`src/rtl/r_burst_sender.sv`:
```
// r_burst_sender
// AXI read-data channel sender. Accepts one burst command (id, beats-1, resp),
// then turns a stream of data words into R beats with valid/ready handshake,
// generating r_last on the final beat and holding every r_* output stable
// while the receiver stalls.
//
// Ports
//   clk, rst                 clock, synchronous active-high reset
//   cmd_valid/ready, cmd_*   burst command channel (id, len = beats-1, resp)
//   din_valid/ready/data     data word stream, one word per beat
//   r_valid/ready, r_*       R beat output register
//   busy                     burst in progress or a beat still pending
//
// state   | meaning
// --------+--------------------------------------------------------------
// S_IDLE  | waiting for a command; data input is not consumed
// S_BURST | loading data words into the R register until the last beat
module r_burst_sender #(
    parameter int ID_WIDTH   = 4,
    parameter int DATA_WIDTH = 64,
    parameter int RESP_WIDTH = 2,
    parameter int LEN_WIDTH  = 8
) (
    input  logic                  clk,
    input  logic                  rst,
    input  logic                  cmd_valid,
    output logic                  cmd_ready,
    input  logic [ID_WIDTH-1:0]   cmd_id,
    input  logic [LEN_WIDTH-1:0]  cmd_len,
    input  logic [RESP_WIDTH-1:0] cmd_resp,
    input  logic                  din_valid,
    output logic                  din_ready,
    input  logic [DATA_WIDTH-1:0] din_data,
    output logic                  r_valid,
    output logic [ID_WIDTH-1:0]   r_id,
    output logic [DATA_WIDTH-1:0] r_data,
    output logic [RESP_WIDTH-1:0] r_resp,
    output logic                  r_last,
    input  logic                  r_ready,
    output logic                  busy
);

    typedef enum logic [0:0] {
        S_IDLE  = 1'b0,
        S_BURST = 1'b1
    } state_t;

    state_t                state_q, state_d;
    logic [ID_WIDTH-1:0]   id_q, id_d;
    logic [LEN_WIDTH-1:0]  len_q, len_d;
    logic [RESP_WIDTH-1:0] resp_q, resp_d;
    logic [LEN_WIDTH-1:0]  beat_cnt_q, beat_cnt_d;

    logic                  r_valid_q, r_valid_d;
    logic                  r_last_q, r_last_d;
    logic [ID_WIDTH-1:0]   r_id_q, r_id_d;
    logic [DATA_WIDTH-1:0] r_data_q, r_data_d;
    logic [RESP_WIDTH-1:0] r_resp_q, r_resp_d;

    always_ff @(posedge clk) begin
        if (rst) begin
            state_q    <= S_IDLE;
            id_q       <= '0;
            len_q      <= '0;
            resp_q     <= '0;
            beat_cnt_q <= '0;
            r_valid_q  <= 1'b0;
            r_last_q   <= 1'b0;
            r_id_q     <= '0;
            r_data_q   <= '0;
            r_resp_q   <= '0;
        end else begin
            state_q    <= state_d;
            id_q       <= id_d;
            len_q      <= len_d;
            resp_q     <= resp_d;
            beat_cnt_q <= beat_cnt_d;
            r_valid_q  <= r_valid_d;
            r_last_q   <= r_last_d;
            r_id_q     <= r_id_d;
            r_data_q   <= r_data_d;
            r_resp_q   <= r_resp_d;
        end
    end

    always_comb begin
        state_d    = state_q;
        id_d       = id_q;
        len_d      = len_q;
        resp_d     = resp_q;
        beat_cnt_d = beat_cnt_q;
        r_valid_d  = r_valid_q;
        r_last_d   = r_last_q;
        r_id_d     = r_id_q;
        r_data_d   = r_data_q;
        r_resp_d   = r_resp_q;
        cmd_ready  = 1'b0;
        din_ready  = 1'b0;

        // Accepted beat drains unless a load below replaces it in the same cycle.
        if (r_valid_q && r_ready) begin
            r_valid_d = 1'b0;
        end

        unique case (state_q)
            S_IDLE: begin
                cmd_ready = 1'b1;
                if (cmd_valid) begin
                    id_d       = cmd_id;
                    len_d      = cmd_len;
                    resp_d     = cmd_resp;
                    beat_cnt_d = '0;
                    state_d    = S_BURST;
                end
            end
            S_BURST: begin
                // Register is free when empty or being drained this cycle.
                din_ready = !r_valid_q || r_ready;
                if (din_valid && din_ready) begin
                    r_valid_d  = 1'b1;
                    r_data_d   = din_data;
                    r_id_d     = id_q;
                    r_resp_d   = resp_q;
                    // Equality compare keeps len = all-ones safe when the counter wraps.
                    r_last_d   = (beat_cnt_q == len_q);
                    beat_cnt_d = beat_cnt_q + 1'b1;
                    if (beat_cnt_q == len_q) begin
                        state_d = S_IDLE;
                    end
                end
            end
            default: begin
                state_d = S_IDLE;
            end
        endcase
    end

    assign r_valid = r_valid_q;
    assign r_last  = r_last_q;
    assign r_id    = r_id_q;
    assign r_data  = r_data_q;
    assign r_resp  = r_resp_q;
    assign busy    = (state_q == S_BURST) || r_valid_q;

endmodule

```
`config.mk`:
```
export PLATFORM = ihp-sg13g2
export DESIGN_NAME = r_burst_sender
export DESIGN_NICKNAME = d
export VERILOG_FILES = /design/src/rtl/r_burst_sender.sv
export SDC_FILE = /design/constraint.sdc
export NUM_CORES = 1
export LEC_CHECK = 0
export BUFFER_PORTS_ARGS = -buffer_cell sg13g2_buf_4
export CAP_MARGIN = 20
export CORE_UTILIZATION = 51
export DETAILED_ROUTE_END_ITERATION = 6
export PLACE_DENSITY = 0.78
export SLEW_MARGIN = 20
export SYNTH_ARGS = -nofsm -noshare
export SYNTH_HDL_FRONTEND = slang
export SYNTH_SLANG_ARGS = --single-unit
```
`constraint.sdc`:
```
create_clock -name clk -period 1.2 [get_ports clk]
set_input_delay 0 -clock clk [delete_from_list [all_inputs] [get_ports clk]]
set_output_delay 0 -clock clk [all_outputs]
set_load 0.05 [all_outputs]
```
==> results of run 1 <==
cell usage after synthesis (all sizes together):
master / n
nand4: 3
nor3: 2
tiehi: 1
nor2: 6
nand2b: 2
o21ai: 5
nor2b: 2
a21oi: 91
nand2: 174
or3: 4
xor2: 4
inv: 3
xnor2: 7
and2: 2
a21o: 1
or2: 1
buf: 29
dfrbpq: 95
and3: 2
nand3: 3
logic make-up after synthesis:
kind of cell / after synthesis
buf+inv: 32
simple gates: 201
other cells: 1
flops: 95
compound gates: 97
xor+xnor: 11
power groups by stage:
stage / Sequential (mW) / Clock, mW / Combinational (mW)
floorplan: 4.68 / 0 / 0.239
global placement: 4.53 / 0 / 0.725
detailed placement: 4.53 / 0 / 0.735
CTS: 4.49 / 1.79 / 0.910
global route: 4.50 / 1.93 / 1.01
finish: 4.49 / 1.78 / 0.946
worst max-delay path, delay by kind of cell (launching register included):
family | cells | cell delay (ps)
flip-flops | 1 | 240
buffers and inverters | 2 | 270
AO/OA/AOI/OAI | 2 | 180
AND/OR/NAND/NOR | 2 | 280
area by class of cell:
class | count | area, µm² | area share, %
clock buffers | 17 | 392 | 3.17
flip-flops and latches | 95 | 4650 | 37.7
tie cells | 95 | 689 | 5.58
multi-input cells | 309 | 2590 | 20.9
repair buffers | 287 | 4010 | 32.5
clock inverters | 1 | 5.44 | 0.0441
inverters | 3 | 16.3 | 0.132
flip-flops by register name, indices dropped and copies added (netlist names):
name / count
r_valid: 1
id_q: 4
resp_q: 2
len_q: 8
r_resp: 2
beat_cnt_q: 8
r_data: 64
r_last: 1
state_q: 1
r_id: 4
cell usage in the layout (no fill, tap or decap):
| master | n |
|---|---|
| nand2_1 | 173 |
| buf_4 | 158 |
| dfrbpq_1 | 95 |
| tiehi | 95 |
| a21oi_1 | 91 |
| dlygate4sd3_1 | 83 |
| buf_1 | 35 |
| buf_8 | 17 |
| buf_2 | 11 |
| xnor2_1 | 7 |
| nor2_1 | 5 |
| o21ai_1 | 5 |
| inv_1 | 4 |
| or3_1 | 4 |
| xor2_1 | 4 |
| nand4_1 | 3 |
| nand3_1 | 3 |
| nor3_1 | 2 |
| and3_1 | 2 |
| or2_1 | 1 |
| nor2b_1 | 1 |
| nor2_2 | 1 |
| nand2b_2 | 1 |
| and2_2 | 1 |
| nand2_2 | 1 |
| nor2b_2 | 1 |
| and2_1 | 1 |
| a21o_1 | 1 |
| nand2b_1 | 1 |
per-stage QoR:
| stage | hold slack (ps) | worst slack (ps) | cell area (µm²) |
|---|---|---|---|
| floorplan | 106 | 226 | 8220 |
| global placement | 167 | 112 | 10600 |
| detailed placement | 173 | 43.2 | 10600 |
| CTS | 17.4 | 26.1 | 12300 |
| global route | 44.3 | 6.25 | 12400 |
| finish | 38.6 | 106 | 12400 |
repair_timing:
action,in CTS,in global routing
endpoints found under the hold margin,83,0
setup endpoints to repair,0,40
hold buffers,83,0
gates resized for setup,0,12
setup buffers,0,0
worst paths after layout:
path                        end  slack (ps)  cells past startpoint
setup / recovery  beat_cnt_q[5]         110                      6
hold reg to reg         r_id[0]         290                      2
setup reg to reg  beat_cnt_q[5]         110                      6
hold / removal    beat_cnt_q[1]          40                      5
per-layer routing:
metal,up-vias,share of wire (%),GRT usage (%)
Metal1,2147,-,-
Metal2,1880,57,31.7
Metal3,108,38,15.2
Metal4,2,4.2,0.260
Metal5,-,0.29,0
==> metrics, run 1 <==
result of the run=finished, violations left; failing checks=fanout limit; total iterations of the first detailed-routing run=4; Layout Cells excl Fill=807; Final Hold Viols=0; first-pass GRT wire length=30800 µm; Final HPWL DP=13500 µm; Fmax=914 MHz; Crit. End Element=flip-flop; Reg clk slew, reported paths=30 ps; pins over their fanout limit=1; crit path cell chain=and2_2 -> nand4_1 -> buf_1 -> buf_1 -> o21ai_1 -> a21oi_1; P_leak=237 nW; hold_sp=din_valid; detailed-route DRC error count=0; GPL Wtd Cong=0.556; worst r2r src=state_q; CP max stage cell=dfrbpq_1; CTS root buf=buf_4; cell mode on critical path=buf_1; Die Span X=157 µm; vias in the first global route=4278; syn_area_per_cell=17.3 µm²; Flop pwr share=62.3%; gr usage total=11.3%; IO Pins=158; CP Data Arrival Time=1300 ps; Num CTS Buffers=17; period utilization=91.1%; sequential area share after synthesis=61.7%; Tmin final=1090 ps; mux cell area share after synthesis=0%; Critical Path RT=1410 ps; PwrDens=584 nW/µm²; Compound-Gate Fraction of Synth Area=11.7%; type of origin of the critical path=flip-flop; vias=4137; Worst slew margin=92.2%; ANT nets after route=0; fin util=87.2%; Ys Warns=1; die area=24500 µm²; Combinational Power Share=13.1%; setup TNS=0 ps; wire length on Metal2=11700 µm; clock share of power=24.6%; mapped cell area=7540 µm²; # rows=31; Syn Inst Count=437; worst-skew pair later-pin latency=330 ps; CP startpoint=state_q; port bufs=157; clock sinks=95; H-tree Lvls=4; placed cells=706; largest family of logic cells by synthesized area=simple AND/OR/NAND/NOR gates; Area Growth Syn to Fin=63.8%; antenna violations before repair=0; Slew Limit Fails=0; n_diodes=0; WL per Instance=25.2 µm; Metal4 Wirelength=848 µm; Design Power=7.21 mW; Int Pwr=5.91 mW; flops & latches, synth=95; share of layout cells above drive strength 1=23.7%; core area=14200 µm²; fillcell total=460; largest area contributor in the netlist=dfrbpq_1; Worst Max-Slew Pin Slew=195 ps; largest net degree at the start of global routing=17; unique cell type count in the Yosys netlist=24; Synth area leaders=dfrbpq_1, nand2_1, a21oi_1; clock tree buffer depth=2; Die H=157 µm; reported net switching power=1.30 mW; wirelength, routed=20300 µm; Synth top area share=61.7%; Worst VDD drop=14300 µV; Setup Viol. Count Final=0; critical path peak fanout=8; routed wl Metal3=7740 µm; Vias/cell=5.13; CTS tree=built; grt ovf=0; Final #Nets=891; skew final=3.11 ps; CP peak stage delay=240 ps; XOR/XNOR Fraction of Synth Area=2.12%; post-synthesis simple-gate area fraction=20.3%; setup repair after global routing missed its margin=no; sw frac=18.0%; Initial Utilization=53.2%; Max Cap Viol=0; DR iter-0 viols=238; Crit Path Category=flip-flop to flip-flop; Hold WC Path Type=input pin to flip-flop; Tapcells=0
Power figures use the tool's default switching activity.
==> run 2: changes to the inputs <==
--- a/config.mk
+++ b/config.mk
@@ -7,6 +7,7 @@
 export LEC_CHECK = 0
 export BUFFER_PORTS_ARGS = -buffer_cell sg13g2_buf_4
 export CAP_MARGIN = 20
+export CORE_MARGIN = 20
 export CORE_UTILIZATION = 51
 export DETAILED_ROUTE_END_ITERATION = 6
 export PLACE_DENSITY = 0.78
==> run 2 against run 1 <==
Net effect:
- the flow still finishes with violations (fanout limit)
- sequential share of layout area is essentially flat
- fmax decreased by 3.6%
- via count increased by 1.4%
- register-to-register slack worse by 40 ps
- clock skew increased by 0.73 ps
- final area down 0.13%
- die area increased by 6.5%
- routed wire length is 2.9% higher
- cell count shrank 0.12%
- sequential power is essentially flat
==> metrics, run 2 (synthesis gave the netlist of run 1 again) <==
period utilization=94.5% (+3.4 points); Tapcells=0 (unchanged); n_diodes=0 (unchanged); wire length on Metal2=12200 µm (+4.4%); Vias/cell=5.20 (+1.5%); share of layout cells above drive strength 1=23.1% (-0.59 points); R2R Path End=r_data[26]; setup repair after global routing missed its margin=no; Final HPWL DP=14200 µm (+5.0%); hold_sp=din_valid; Critical Path RT=1390 ps (-20 ps); critical path peak fanout=8 (unchanged); vias=4195 (+1.4%); number of flip-flops in the largest register=64 (unchanged); Max Cap Viol=0 (unchanged); P_leak=237 nW (-0.11%); Hold WC Path Type=input pin to flip-flop; Hold EP=beat_cnt_q[2]; Metal4 Wirelength=414 µm (-51%); failing checks=fanout limit; DR iter-0 viols=180 (-24%); Die H=162 µm (+3.2%); Final #Nets=890 (-0.11%); Worst Max-Slew Pin Slew=226 ps (+31.1 ps); Num CTS Buffers=17 (unchanged); ANT nets after route=0 (unchanged); Tmin final=1130 ps (+40.9 ps); Initial Utilization=53.2% (unchanged); port bufs=157 (unchanged); WL per Instance=25.9 µm (+3.0%); die area=26100 µm² (+6.5%); Reg clk slew, reported paths=40 ps (about the same); wirelength, routed=20900 µm (+2.9%); Crit. End Element=flip-flop; commonest non-fill, non-tap cell in the layout=nand2_1; # rows=31 (unchanged); core area=14200 µm² (unchanged); vias in the first global route=4376 (+2.3%); grt ovf=0 (unchanged); Worst Hold Path Cells=5 (unchanged); gr usage total=11.0% (-0.35 points); CTS root buf=buf_4; setup TNS=0 ps (unchanged); R2R depth=7 (+1); pins over their fanout limit=1 (unchanged); R2R setup slack=70 ps (-40 ps); Design Power=7.20 mW (-0.14%); clock tree buffer depth=2 (unchanged); first-pass GRT wire length=32200 µm (+4.5%); type of origin of the critical path=flip-flop; Setup Viol. Count Final=0 (unchanged); detailed-route DRC error count=0 (unchanged); CTS tree=built; Crit Path Category=flip-flop to flip-flop; Area Growth Syn to Fin=63.6%; worst-skew pair later-pin latency=340 ps (about the same); largest net degree at the start of global routing=17 (unchanged); Worst slew margin=91.0% (-1.2 points); skew final=3.83 ps (+0.728 ps); most frequent cells in the layout=nand2_1, buf_4, dfrbpq_1, tiehi, a21oi_1; CP Data Arrival Time=1320 ps (+20 ps); Worst VDD drop=17600 µV (+23%); Final Hold Viols=0 (unchanged); result of the run=finished, violations left; Die Span X=162 µm (+3.2%); routed wl Metal3=8300 µm (+7.3%); Slew Limit Fails=0 (unchanged); antenna violations before repair=0 (unchanged); total iterations of the first detailed-routing run=4 (unchanged); GPL Wtd Cong=0.570 (+2.6%); Fmax=881 MHz (-3.6%); top layer in use=Metal4; H-tree Lvls=4 (unchanged); worst r2r src=state_q; IO Pins=158 (unchanged); PwrDens=584 nW/µm² (about the same); clock sinks=95 (unchanged)
-- run 2: critical path: stages, from the launching register on --
cell	delay, ps
dfrbpq_1	210
and2_2	120
nand2_1	70
buf_4	140
buf_2	90
buf_2	130
nand2_1	90
a21oi_1	130
-- run 2: stage by stage --
stage	cell area (µm²)	worst slack [ps]	hold WS [ps]	util [%]	cells
floorplan	8220	226	106	-	531
global placement	10600	183	167	74.5	703
detailed placement	10600	60.8	174	74.6	705
CTS	12300	49.4	10.3	87.0	806
global route	12300	3.74	27.1	87.0	806
finish	12300	65.4	35.2	87.0	806
-- run 2: area by class of cell --
type	instances	area, µm²
Tie cell	95	689
Sequential cell	95	4650
Multi-Input combinational cell	309	2570
Timing Repair Buffer	286	4010
Fill cell	453	1840
Inverter	3	16.3
Clock buffer	17	392
Clock inverter	1	5.44
-- run 2: repair_timing --
action	in CTS	in global routing
hold buffers	83	0
endpoints found under the hold margin	81	0
resized for setup	0	5
setup buffers	0	0
endpoints found under the setup margin	0	14
-- run 2: worst max-delay path by stage --
stage | start | endpoint | slack (ps) | depth (start not counted)
global route | r_valid | r_data[26] | 4 | 7
floorplan | r_valid | r_data[17] | 230 | 6
detailed placement | state_q | r_data[20] | 60 | 7
finish | state_q | r_data[26] | 70 | 7
CTS | state_q | r_data[20] | 50 | 7
global placement | state_q | r_data[22] | 180 | 6
-- run 2: routing by layer --
metal	up-vias	track usage, %
Metal5	-	0
Metal4	0	0.140
Metal2	1957	30.8
Metal3	95	14.9
Metal1	2143	-
-- run 2: report_power, final --
part / internal, mW / switching [mW] / total [mW]
Sequential: 4.44 / 0.0511 / 4.49
Clock: 1.01 / 0.756 / 1.76
Combinational: 0.461 / 0.486 / 0.946
Total: 5.91 / 1.29 / 7.20
==> run 3: changes to the inputs <==
--- a/config.mk
+++ b/config.mk
@@ -8,9 +8,9 @@
 export BUFFER_PORTS_ARGS = -buffer_cell sg13g2_buf_4
 export CAP_MARGIN = 20
 export CORE_MARGIN = 20
-export CORE_UTILIZATION = 51
+export CORE_UTILIZATION = 49
 export DETAILED_ROUTE_END_ITERATION = 6
-export PLACE_DENSITY = 0.78
+export PLACE_DENSITY = 0.75
 export SLEW_MARGIN = 20
 export SYNTH_ARGS = -nofsm -noshare
 export SYNTH_HDL_FRONTEND = slang
==> run 3 against run 2 <==
Net effect:
- the run still ends with fanout limit unresolved
- via count down 2.7%
- hold slack better by 190 ps
- setup slack better by 3.0 ps
- fmax up 0.26%
- clock power about the same
- global-route usage down 0.87 points
- clock skew about the same
- flip-flop and latch count unchanged
- critical endpoint is now r_data[3]
==> metrics, run 3 (synthesis gave the netlist of run 1 again) <==
result of the run=finished, violations left; failing checks=fanout limit; Final HPWL DP=14200 µm (about the same); hold_ws=225 ps (+190 ps); critical path peak fanout=8 (unchanged); period utilization=94.3% (-0.25 points); P_leak=286 nW (+21%); n_diodes=0 (unchanged); Critical Path RT=1390 ps (about the same); Crit Path Category=flip-flop to flip-flop; vias=4081 (-2.7%); Tmin final=1130 ps (-2.98 ps); Worst slew margin=91.0% (about the same); ANT nets after route=0 (unchanged); WP buf/inv=2 (-1); IO Pins=158 (unchanged); port bufs=157 (unchanged); commonest non-fill, non-tap cell in the layout=nand2_1; Die Span X=164 µm (+1.5%); GPL Wtd Cong=0.542 (-5.0%); Int Pwr=5.92 mW (about the same); R2R depth=6 (-1); CTS tree=built; PwrDens=581 nW/µm² (-0.43%); Final Hold Viols=0 (unchanged); top cell family by delay on the critical path=buffers and inverters; clock share of power=24.5% (about the same); # rows=32 (+3.2%); crit path cell chain=and2_2 -> nand2_1 -> buf_1 -> buf_1 -> nand2_1 -> a21oi_1; critical path depth=6 (-1); reported net switching power=1.29 mW (-0.52%); DR iter-0 viols=246 (+37%); gr usage total=10.1% (-0.87 points); sw frac=17.9% (-0.090 points); clock sinks=95 (unchanged); Worst VDD drop=14200 µV (-19%); Crit. End Element=flip-flop; Num CTS Buffers=17 (unchanged); core area=15000 µm² (+5.7%); share of layout cells above drive strength 1=23.7% (+0.66 points); CP max stage cell=dfrbpq_1; vias in the first global route=4370 (-0.14%); grt ovf=0 (unchanged); Worst Hold Path Cells=4 (-1); CTS root buf=buf_4; H-tree Lvls=4 (unchanged); Slew Limit Fails=0 (unchanged); largest net degree at the start of global routing=17 (unchanged); Vias/cell=5.04 (-3.1%); post-CTS setup repair buffer count=0 (unchanged); clock tree buffer depth=2 (unchanged); Tapcells=0 (unchanged); Worst Max-Slew Pin Slew=226 ps (+0.0186 ps); first-pass GRT wire length=30300 µm (-5.9%); Setup Viol. Count Final=0 (unchanged); detailed-route DRC error count=0 (unchanged); WL per Instance=24.7 µm (-4.6%); number of flip-flops in the largest register=64 (unchanged); pins over their fanout limit=1 (unchanged); skew final=3.71 ps (-0.122 ps); antenna violations before repair=0 (unchanged); type of origin of the critical path=flip-flop; Area Growth Syn to Fin=64.3%; die area=26900 µm² (+3.1%); Fmax=884 MHz (+0.26%); Flop pwr share=62.4% (about the same); CP peak stage delay=230 ps (+20 ps); Initial Utilization=50.3% (-2.9 points); Die H=164 µm (+1.5%); total iterations of the first detailed-routing run=4 (unchanged); Max Cap Viol=0 (unchanged); most frequent cells in the layout=nand2_1, buf_4, dfrbpq_1, tiehi, a21oi_1; CP Data Arrival Time=1330 ps (about the same); Reg clk slew, reported paths=30 ps (about the same); Final #Nets=893 (+0.34%); Combinational Power Share=13.2% (about the same); Design Power=7.20 mW (about the same); wirelength, routed=20000 µm (-4.2%); worst-skew pair later-pin latency=330 ps (about the same); Hold WC Path Type=input pin to flip-flop
-- run 3: path summary, 6_finish.rpt --
path,from,endpoint,slack [ps]
max,state_q,r_data[3],70
min,din_data[42],r_data[42],220
max reg2reg,state_q,r_data[3],70
min reg2reg,id_q[1],r_id[1],290
-- run 3: through the flow --
stage	instances	instance area, µm²	utilization [%]	setup WS (ps)	TNS (ps)
2_1_floorplan	531	8220	-	226	0
3_3_place_gp	707	10600	70.7	124	0
3_5_place_dp	707	10600	70.7	84.6	0
4_1_cts	809	12400	82.5	69.2	0
5_1_grt	809	12400	82.7	-1.04	-1.69
6_report	809	12400	82.7	68.4	0
-- run 3: area by class of cell --
cell class	instances	area, µm²
Clock buffer	17	392
Clock inverter	1	5.44
Fill cell	514	2590
Inverter	3	16.3
Multi-Input combinational cell	309	2580
Sequential cell	95	4650
Tie cell	95	689
Timing Repair Buffer	289	4050
-- run 3: power by group through the flow --
stage	registers, mW	clock network (mW)	logic [mW]
3_3_place_gp	4.53	0	0.732
6_report	4.49	1.76	0.948
4_1_cts	4.49	1.80	0.917
5_1_grt	4.50	1.91	1.01
2_1_floorplan	4.68	0	0.239
3_5_place_dp	4.54	0	0.740
-- run 3: timing repair --
action,CTS,global route
hold buffers,84,0
endpoints found under the hold margin,86,0
gates resized for setup,0,10
endpoints found under the setup margin,0,39
-- run 3: worst min-delay path: cells and delay by family --
kind            cells  cell delay [ps]
compound gates      1               50
simple gates        1               30
buf+inv             2              430
-- run 3: metal layers --
layer	GRT usage (%)	wire length (µm)	up-vias
Metal4	0.616	673	0
Metal1	-	-	2151
Metal5	0	0	-
Metal3	14.1	8080	91
Metal2	27.3	11200	1839
